File: src/rtl/arb_pkg.sv
// Shared types and helpers for the 8-way round-robin arbiter.
// Holds the FSM state type and the rotating priority search.
package arb_pkg;

  typedef enum logic {IDLE, GRANT} arb_state_t;

  localparam int N_REQ = 8;
  localparam int IDX_W = 3;

  // First set request at or after ptr, wrapping modulo N_REQ.
  function automatic logic [IDX_W-1:0] rr_pick(
    input logic [N_REQ-1:0] req,
    input logic [IDX_W-1:0] ptr
  );
    logic [IDX_W-1:0] k;
    logic [IDX_W-1:0] res;
    logic             found;
    res   = ptr;
    found = 1'b0;
    for (int i = 0; i < N_REQ; i++) begin
      k = ptr + IDX_W'(i);
      if (!found && req[k]) begin
        res   = k;
        found = 1'b1;
      end
    end
    return res;
  endfunction

endpackage

File: src/rtl/decoder3to8.sv
// Enabled 3-to-8 one-hot decoder.
// Output is all zero while en is low.
module decoder3to8 (
  input  logic [2:0] A,
  input  logic       en,
  output logic [7:0] Y
);

  assign Y = en ? (8'h01 << A) : 8'h00;

endmodule

File: src/rtl/rr_arbiter8.sv
// Round-robin arbiter: 8 requesters share one select resource.
// Grant is held until done, request withdrawal, or hold limit.
module rr_arbiter8
  import arb_pkg::*;
#(
  parameter int MAX_HOLD = 16,
  parameter int HOLD_W   = 8
) (
  input  logic             clk,
  input  logic             rst,
  input  logic [N_REQ-1:0] req,
  input  logic             done,
  output logic [N_REQ-1:0] gnt,
  output logic [IDX_W-1:0] gnt_idx,
  output logic             gnt_valid,
  output logic             timeout
);

  arb_state_t        r_state;
  arb_state_t        w_next;
  logic [IDX_W-1:0]  r_ptr;
  logic [IDX_W-1:0]  r_idx;
  logic [HOLD_W-1:0] r_hold;
  logic [IDX_W-1:0]  w_pick;
  logic              w_rel;
  logic              w_to;
  logic              w_en;

  assign w_pick = rr_pick(req, r_ptr);
  assign w_en   = (r_state == GRANT);

  always_ff @(posedge clk) begin
    if (rst) begin
      r_state <= IDLE;
      r_ptr   <= '0;
      r_idx   <= '0;
      r_hold  <= '0;
    end else begin
      r_state <= w_next;
      unique case (r_state)
        IDLE: begin
          if (|req) begin
            r_idx  <= w_pick;
            r_hold <= '0;
          end
        end
        GRANT: begin
          r_hold <= r_hold + HOLD_W'(1);
          if (w_rel)
            r_ptr <= r_idx + IDX_W'(1);
        end
        default: ;
      endcase
    end
  end

  // done beats withdrawal beats the hold limit, so timeout
  // only fires when the owner is still requesting.
  always_comb begin
    w_next = r_state;
    w_rel  = 1'b0;
    w_to   = 1'b0;
    unique case (r_state)
      IDLE: begin
        if (|req)
          w_next = GRANT;
      end
      GRANT: begin
        if (done) begin
          w_rel = 1'b1;
        end else if (!req[r_idx]) begin
          w_rel = 1'b1;
        end else if (r_hold == HOLD_W'(MAX_HOLD - 1)) begin
          w_rel = 1'b1;
          w_to  = 1'b1;
        end
        if (w_rel)
          w_next = IDLE;
      end
      default: w_next = IDLE;
    endcase
  end

  decoder3to8 u_dec (
    .A  (r_idx),
    .en (w_en),
    .Y  (gnt)
  );

  assign gnt_idx   = r_idx;
  assign gnt_valid = w_en;
  assign timeout   = w_to;

endmodule

File: config.mk
export PLATFORM = asap7
export DESIGN_NAME = rr_arbiter8
export DESIGN_NICKNAME = d
export VERILOG_FILES = /design/src/rtl/arb_pkg.sv /design/src/rtl/decoder3to8.sv /design/src/rtl/rr_arbiter8.sv
export SDC_FILE = /design/constraint.sdc
export NUM_CORES = 1
export LEC_CHECK = 0
export ABC_AREA = 1
export BUFFER_PORTS_ARGS = -buffer_cell BUFx2_ASAP7_75t_R
export CELL_PAD_IN_SITES_DETAIL_PLACEMENT = 1
export CELL_PAD_IN_SITES_GLOBAL_PLACEMENT = 1
export CORE_MARGIN = 1.5
export CORE_UTILIZATION = 47
export CORNER = BC
export CTS_CLUSTER_DIAMETER = 5
export DETAILED_ROUTE_END_ITERATION = 7
export PLACE_DENSITY_LB_ADDON = 0.12
export SLEW_MARGIN = 15
export SYNTH_ARGS = -nofsm -noshare
export SYNTH_HDL_FRONTEND = slang
export SYNTH_HIERARCHICAL = 1
export SYNTH_MINIMUM_KEEP_SIZE = 0
export SYNTH_SLANG_ARGS = --single-unit
File: constraint.sdc
# times in ps, capacitances in fF
create_clock -name clk -period 260 [get_ports clk]
set_input_delay 13 -clock clk [delete_from_list [all_inputs] [get_ports clk]]
set_output_delay 13 -clock clk [all_outputs]
set_load 5 [all_outputs]
==> impl_metrics.ini, run 1 <==
[status]
status = finished, violations left
violations = setup timing

[timing]
slew_headroom_pct = 78.4
setup_viol = 2
hold_viol_final = 0
min_period_over_period_pct = 101
fmax_mhz = 3790
fin_tns_setup_ps = -6.13
period_needed_ps = 264
whs_ps = 6.78
slew_viol_final = 0
rsz0062_at_grt = true
setup_slack_ps = -3.77
skew_ps = 5.18
worst_slew_pin_slew_ps = 69.0

[power_and_ir_drop]
p_leak_uw = 0.0257
power-per-cell-area_mw_per_mm2 = 31600
total_power_uw = 1210
ir_drop_mv = 5.14

[global_route]
grt_pass1_vias = 2353
grt_overflow = 0
grt_usage_pct = 6.99
grt_pass1_wl_um = 1140
grt_max_degree = 15

[min_path]
hold_path_end = gnt_idx[0]
hold_start = rst
hold_class = input pin to register
worstHoldPathCells = 4

[synthesis]
synthCells = 280
yosysMostFrequentCell = NAND2x1
syn_avg_cell_area_um2 = 0.111
syn_area_um2 = 31.2
postSynth.asyncResetShare_pct = 0
postSynth.topFlopCell = DFFHQNx1
synth_cell_types = 35
synthXorXnorAreaFrac_pct = 4.72
seq_area_frac_synth_pct = 14.0
synth_largest_area_cell = DFFHQNx1
synth_top_area_share_pct = 14.0
synthSimpleGateAreaFrac_pct = 41.8
synthAdderAreaFrac_pct = 0
synth_comb_area_leader = simple AND/OR/NAND/NOR gates
post_synth_main_area_contributors = DFFHQNx1 (14%), NAND2x1 (12%), AOI21x1 (10%)
ys_ff_latch = 15
yosys_warnings = 33
synth_compound_area_share_pct = 28.3
synth_common_cells = NAND2x1 (43), INVx1 (35), NOR2x1 (34)
syn-num-nets = 291

[worst_setup_path]
r2r-end = gnt_idx[2]
startpoint_type = register
critical_path_class = register to register
cp.arrival_ps = 289
r2r-start = r_ptr[0]
cp-end-kind = register
worst-path-max-fanout = 7
reg2reg_slack_ps = -4
reg2regPathDepth = 13
crit_required_ps = 285

[place]
dp_worst_setup_slack_ps = -5.16
gp_congestion = 0.537
dp_hpwl_um = 586
io_buffer_count = 23

[route]
routedWlPerCell_um = 1.82
num_vias = 2482
viasPerCell = 6.25
antenna_left = 0
wl_um = 724
drtPass1Iterations = 2
drc_errors = 0
drt_iter0_markers = 53

[flow_run]
maxCapViolations = 0

[clocking]
cts_tree = built
cts_buffer_depth = 2
cts-root-buf = BUFx2
htreeDepth = 1
path_clk_slew_ps = 28
clock_latency_ps = 36
cts_sinks = 15
numCtsBuffers = 3

[final_layout]
multi_input_area_um2 = 23.8
nets = 351
synthToLayoutAreaGrowth_pct = 22.2
ff_latch_area_um2 = 4.37
drive_gt1_share_pct = 39.2
nFillCells = 563
num_antenna_cells = 0

[die]
fp.coreArea_um2 = 63.4
io-pin-count = 24
die-area_um2 = 124
die_w_um = 11.1
start_util_pct = 49.2
dieHeight_um = 11.1
rows = 29
## final cells by class
type	instances	share of cell area [%]
Clock buffer	4	1.72
Inverter	43	5.70
Multi-Input combinational cell	213	62.5
Sequential cell	15	11.5
Tap cell	58	4.44
Timing Repair Buffer	63	14.0
Timing Repair inverter	1	0.230
## worst max-delay path by stage
stage,start,to,slack (ps),cells past startpoint
after floorplan,r_ptr[0],gnt_idx[0],13,13
after global placement,r_ptr[0],gnt_idx[1],-0.8,15
after detailed placement,r_ptr[0],gnt_idx[1],-5,15
after CTS,r_ptr[0],gnt_idx[0],0.4,14
after global routing,r_ptr[0],gnt_idx[2],-13,13
final,r_ptr[0],gnt_idx[2],-4,13
## report_power, final
part / leakage [µW] / switching [µW] / total (µW) / internal, µW
Combinational: 0.0226 / 578 / 974 / 396
Clock: 0.000587 / 35.2 / 102 / 66.6
Sequential: 0.00244 / 18.1 / 130 / 112
## through the flow
step                utilization (%)  cell area (µm²)  cells
global route                   60.1             38.1    397
detailed placement             54.5             34.6    366
global placement               54.5             34.6    366
finish                         60.1             38.1    397
floorplan                         -             31.2    280
CTS                            57.0             36.2    378
## per-layer routing
metal / GRT usage, % / up-vias / wire, µm
M1: - / 1016 / -
M6: 0 / 0 / 0
M2: 16.7 / 1371 / 300
M3: 14.2 / 87 / 368
M5: 0.838 / 0 / 11
M7: 0 / - / 0
M4: 1.82 / 8 / 44
## cell usage in the layout, fill, tap and decap left out, types with 4 or more instances in the layout
master / instances
NAND2x1: 42
AO21x1: 14
NOR2x1: 27
NOR3x1: 4
DFFHQNx1: 15
INVx1: 35
BUFx2: 28
OAI21x1: 21
NAND2x2: 10
BUFx3: 34
NOR2x2: 15
OA211x2: 6
AOI21x1: 27
AND3x1: 6
INVx3: 4
NAND3x1: 4
OA21x2: 6
AND2x2: 9
XOR2x2: 7
## cell families (layout without fill, tap and decap cells)
group,Yosys count,count (layout)
simple gates,125,125
compound gates,79,79
buf+inv,52,111
flops,15,15
xor+xnor,9,9
## state kept, by name (all words and copies together) (netlist names)
name / flops
r_ptr: 3
r_hold: 8
gnt_valid: 1
gnt_idx: 3
## what timing repair did
action                                  in CTS  in global routing
resized for setup                            2                 10
cloned                                       1                  1
endpoints found under the setup margin       3                  3
setup buffers                                6                 18
hold buffers                                 1                  0
pin swaps                                    3                 23
endpoints found under the hold margin        1                  0
## worst max-delay path: stages, from the launching register on
cell	delay [ps]
DFFHQNx1	49
BUFx6f	20
XOR2x2	38
NAND2x1	10
NAND2x1	13
AND2x4	18
NOR2x2	9
NAND2x2	12
NOR2x2	17
NAND2x1	15
NOR2x1	15
NAND2x1	14
AOI21x1	9
OAI21x1	9
Power figures use the tool's default switching activity.
==> inputs of run 2 (changes only) <==
--- a/config.mk
+++ b/config.mk
@@ -10,7 +10,7 @@
 export CELL_PAD_IN_SITES_DETAIL_PLACEMENT = 1
 export CELL_PAD_IN_SITES_GLOBAL_PLACEMENT = 1
 export CORE_MARGIN = 1.5
-export CORE_UTILIZATION = 47
+export CORE_UTILIZATION = 26
 export CORNER = BC
 export CTS_CLUSTER_DIAMETER = 5
 export DETAILED_ROUTE_END_ITERATION = 7
==> run 2 against run 1 <==
The flow now finishes without violations. First-iteration DRC count decreased by 87%. Combinational power decreased by 2.5%. Utilization decreased by 28 points. Sequential power about the same. Critical path depth unchanged. Cell area increased by 0.31%. Via count decreased by 7.1%. Wire length decreased by 0.83%. Largest cell class unchanged.
==> impl_metrics.ini, run 2 (synthesis results as in run 1) <==
[status]
status = finished clean

[die]
start_util_pct = 26.5
rows = 40
die-area_um2 = 195
die_w_um = 14.0
fp.coreArea_um2 = 118
dieHeight_um = 14.0
io-pin-count = 24

[final_layout]
multi_input_area_um2 = 23.8
nFillCells = 732
final_common_cell = NAND2x1
ff_latch_area_um2 = 4.37
nets = 342
fin_cells = 410
drive_gt1_share_pct = 37.6
num_antenna_cells = 0
final_cell_mix = NAND2x1 (42), INVx1 (35), NOR2x1 (27), AOI21x1 (27), BUFx2 (25)
largest_reg_flops = 8
top_register = r_hold
synthToLayoutAreaGrowth_pct = 22.6

[timing]
slew_viol_final = 0
whs_ps = 3.55
setup_viol = 0
period_needed_ps = 253
fmax_mhz = 3950
hold_viol_final = 0
worst_slew_pin_slew_ps = 68.2
min_period_over_period_pct = 97.5
skew_ps = 1.71
slew_headroom_pct = 78.7
rsz0062_at_grt = true

[global_route]
grt_max_degree = 15
grt_overflow = 0
grt_pass1_wl_um = 1160
grt_usage_pct = 4.58
grt_pass1_vias = 2218

[route]
routedWlPerCell_um = 1.75
antenna_left = 0
drc_errors = 0
drt_iter0_markers = 7
drtPass1Iterations = 2
viasPerCell = 5.62
wl_um = 718
num_vias = 2306

[clocking]
htreeDepth = 1
cts_sinks = 15
numCtsBuffers = 3
clock_latency_ps = 38
cts_tree = built
cts-root-buf = BUFx4
cts_buffer_depth = 2
path_clk_slew_ps = 15

[worst_setup_path]
worst-path-max-fanout = 7
cp.arrival_ps = 283
crit_required_ps = 290
critical_path_class = register to register
startpoint_type = register
cp-end-kind = register

[power_and_ir_drop]
ir_drop_mv = 6.95
total_power_uw = 1140
p_leak_uw = 0.0252
power-per-cell-area_mw_per_mm2 = 29900

[min_path]
hold_class = input pin to register

[place]
io_buffer_count = 23
gp_congestion = 0.521
dp_hpwl_um = 629
placed_cells = 390

[flow_run]
maxCapViolations = 0
-- run 2: changes by cell type in the layout (fill, tap and decap cells not counted) --
cell,before,now
BUFx6f,2,6
CKINVDCx8,0,1
BUFx2,28,25
BUFx12f,0,1
BUFx4,0,3
BUFx3,34,24
BUFx24,1,0
BUFx4f,2,0
INVx4,2,1
INVx8,1,0
-- run 2: final timing paths --
check | slack [ps] | endpoint | startpoint | depth (start not counted)
max reg2reg | 7 | gnt_idx[1] | r_ptr[0] | 13
min reg2reg | 48 | r_hold[7] | r_hold[7] | 1
min | 4 | gnt_idx[0] | rst | 4
max | 7 | gnt_idx[1] | r_ptr[0] | 13
-- run 2: critical path, cell delays in order (launching register included) --
cell	delay [ps]
DFFHQNx1	42
BUFx6f	20
XOR2x2	37
NAND2x1	9
NAND2x1	14
AND2x4	18
NOR2x2	9
NAND2x2	12
NOR2x2	17
NAND2x1	15
NOR2x1	16
AOI21x1	13
AOI21x1	9
OAI21x1	9
-- run 2: per-layer routing --
layer	wire length, µm	global-route usage [%]
M2	342	11.7
M3	338	8.86
M4	30	0.890
M5	6	0.623
M6	0	0
M7	0	0
-- run 2: area by class of cell --
| cell class | count | share of cell area [%] |
|---|---|---|
| clock buffer | 4 | 0.992 |
| inverter | 43 | 6.14 |
| tap | 80 | 6.10 |
| sequential | 15 | 11.4 |
| timing repair buffer | 55 | 13.0 |
| multi-input combinational | 213 | 62.3 |
-- run 2: per-stage QoR --
stage               setup slack (ps)  TNS, ps  util (%)  cell area [µm²]
global route                   -6.09    -12.4      32.5             38.2
detailed placement            -0.655   -0.655      30.2             35.6
floorplan                       13.4        0         -             31.2
finish                          6.58        0      32.5             38.2
CTS                             2.44        0      30.6             36.0
global placement                1.82        0      30.2             35.6
-- run 2: power by group --
group / total, µW / switching, µW / internal (µW)
combinational: 950 / 562 / 388
clock: 62.2 / 29.6 / 32.6
sequential: 132 / 19.0 / 113
-- run 2: timing repair --
| action | CTS | global route |
|---|---|---|
| setup buffers | 0 | 14 |
| resized for setup | 0 | 11 |
| setup endpoints to repair | 0 | 3 |
| endpoints found under the hold margin | 1 | 0 |
| hold buffers | 1 | 0 |
==> inputs of run 3 (changes only) <==
--- a/config.mk
+++ b/config.mk
@@ -6,11 +6,12 @@
 export NUM_CORES = 1
 export LEC_CHECK = 0
 export ABC_AREA = 1
+export ABC_CLOCK_PERIOD_IN_PS = 260
 export BUFFER_PORTS_ARGS = -buffer_cell BUFx2_ASAP7_75t_R
 export CELL_PAD_IN_SITES_DETAIL_PLACEMENT = 1
 export CELL_PAD_IN_SITES_GLOBAL_PLACEMENT = 1
 export CORE_MARGIN = 1.5
-export CORE_UTILIZATION = 26
+export CORE_UTILIZATION = 40
 export CORNER = BC
 export CTS_CLUSTER_DIAMETER = 5
 export DETAILED_ROUTE_END_ITERATION = 7
==> run 3 against run 2 <==
Cell count down 3.9%. Non-clock buffer count unchanged. First-iteration DRC count rose to 3.4 times the previous value. Die area down 28%. Register-to-register slack about the same. Wire length down 6.8%. Utilization up 17 points. Critical endpoint is now gnt_idx[0]. Largest cell class unchanged. Highest routed layer unchanged.
==> impl_metrics.ini, run 3 (synthesis results as in run 1) <==
[route]
wirelength_m2_um = 320
wl_um = 669
routedWlPerCell_um = 1.70
route.m3.wl_um = 310
drc_errors = 0
top_layer_used = M5
drt_iter0_markers = 24
antenna_left = 0
wl_m4_um = 29
drtPass1Iterations = 2
viasPerCell = 5.90
num_vias = 2325

[clocking]
cts_sinks = 15
path_clk_slew_ps = 23
cts_buffer_depth = 2
clock_latency_ps = 33
cts-root-buf = BUFx2
cts_tree = built
numCtsBuffers = 3
htreeDepth = 1

[final_layout]
nets = 342
design_area_um2 = 37.3
nFillCells = 578
top_register = r_hold
drive_gt1_share_pct = 37.6
ff_latch_area_um2 = 4.39
final_cell_mix = NAND2x1 (43), INVx1 (35)
num_antenna_cells = 0
synthToLayoutAreaGrowth_pct = 19.6
multi_input_area_um2 = 23.8
final_common_cell = NAND2x1
largest_reg_flops = 8

[worst_setup_path]
crit_path_end = gnt_idx[0]
reg2regPathDepth = 13
crit_required_ps = 284
startpoint = r_ptr[0]
cp-end-kind = register
cpMaxStageDelayCell = DFFHQNx1
worst-path-max-fanout = 7
r2r-start = r_ptr[0]
cp.arrival_ps = 277
cp_cell_sequence = BUFx6f -> BUFx3 -> NAND2x1 -> XOR2x2 -> AOI21x1 -> NOR2x2 -> NAND2x2 -> NOR2x2 -> NAND2x2 -> NAND2x2 -> NOR2x2 -> XOR2x1 -> AOI21x1
r2r-end = gnt_idx[0]
critical-path-top-delay-family = simple AND/OR/NAND/NOR gates
critical_path_class = register to register
cp.depth = 13
slowest_delay_ps = 44
startpoint_type = register
critPathBufInv = 2
reg2reg_slack_ps = 7

[timing]
whs_ps = 8.39
worst_slew_pin_slew_ps = 69.7
min_period_over_period_pct = 97.3
fmax_mhz = 3950
setup_slack_ps = 6.96
period_needed_ps = 253
rsz0062_at_grt = true
setup_viol = 0
skew_ps = 3.27
hold_viol_final = 0
slew_viol_final = 0
slew_headroom_pct = 78.2

[place]
io_buffer_count = 23
dpl_cell_area_um2 = 34.7
dp_worst_setup_slack_ps = -6.63
dp_hpwl_um = 567
gp_congestion = 0.560

[flow_run]
maxCapViolations = 0

[power_and_ir_drop]
ir_drop_mv = 5.07
total_power_uw = 1160
p_leak_uw = 0.0247
power-per-cell-area_mw_per_mm2 = 31000

[status]
status = finished clean

[global_route]
grt_max_degree = 15
grt_pass1_vias = 2278
grt_usage_pct = 6.04
grt_overflow = 0
grt_pass1_wl_um = 1100

[min_path]
worstHoldPathCells = 4
hold_class = input pin to register

[die]
dieHeight_um = 11.8
fp.coreArea_um2 = 76.0
rows = 32
io-pin-count = 24
die_w_um = 11.8
start_util_pct = 41.0
die-area_um2 = 140
run 3: changes by cell type in the layout (fill, tap and decap cells not counted), sizes merged:
cell	change
CKINVDC	-1
INV	+1
run 3: power breakdown:
group,internal (µW),switching [µW]
sequential,113,19.1
clock,41.5,30.2
combinational,386,566
run 3: through the flow:
step	util, %	TNS [ps]	std cells
floorplan	-	0	280
global placement	45.6	-16.3	372
detailed placement	45.6	-17.1	372
CTS	47.0	0	382
global route	49.0	-9.50	394
finish	49.0	0	394
run 3: layout make-up:
cell class                 instances  share of cell area (%)
tap                               64                    5.00
clock buffer                       4                    1.21
timing repair buffer              55                    12.5
sequential                        15                    11.8
inverter                          43                    5.82
multi-input combinational        213                    63.7
run 3: worst min-delay path by stage:
stage                     startpoint          to  slack (ps)
after floorplan                  rst  gnt_idx[0]          18
after global placement           rst  gnt_idx[0]          33
after detailed placement         rst  gnt_idx[0]          32
after CTS                        rst  gnt_idx[0]           8
after global routing             rst  gnt_idx[0]           8
final                            rst  gnt_idx[0]           8
run 3: per-layer routing:
metal | track usage [%] | up-vias
M1 | - | 999
M2 | 15.6 | 1263
M3 | 11.4 | 54
M4 | 1.48 | 9
M5 | 0.686 | 0
M6 | 0 | 0
M7 | 0 | -
run 3: worst min-delay path, stage by stage:
cell and delay [ps]:
BUFx2 10, BUFx2 13, AO21x1 11, AOI21x1 6
run 3: what timing repair did:
item,CTS,global route
gates resized for setup,1,10
hold buffers,1,0
pin swaps,1,16
setup endpoints to repair,3,3
setup buffers,5,12
endpoints found under the hold margin,1,0
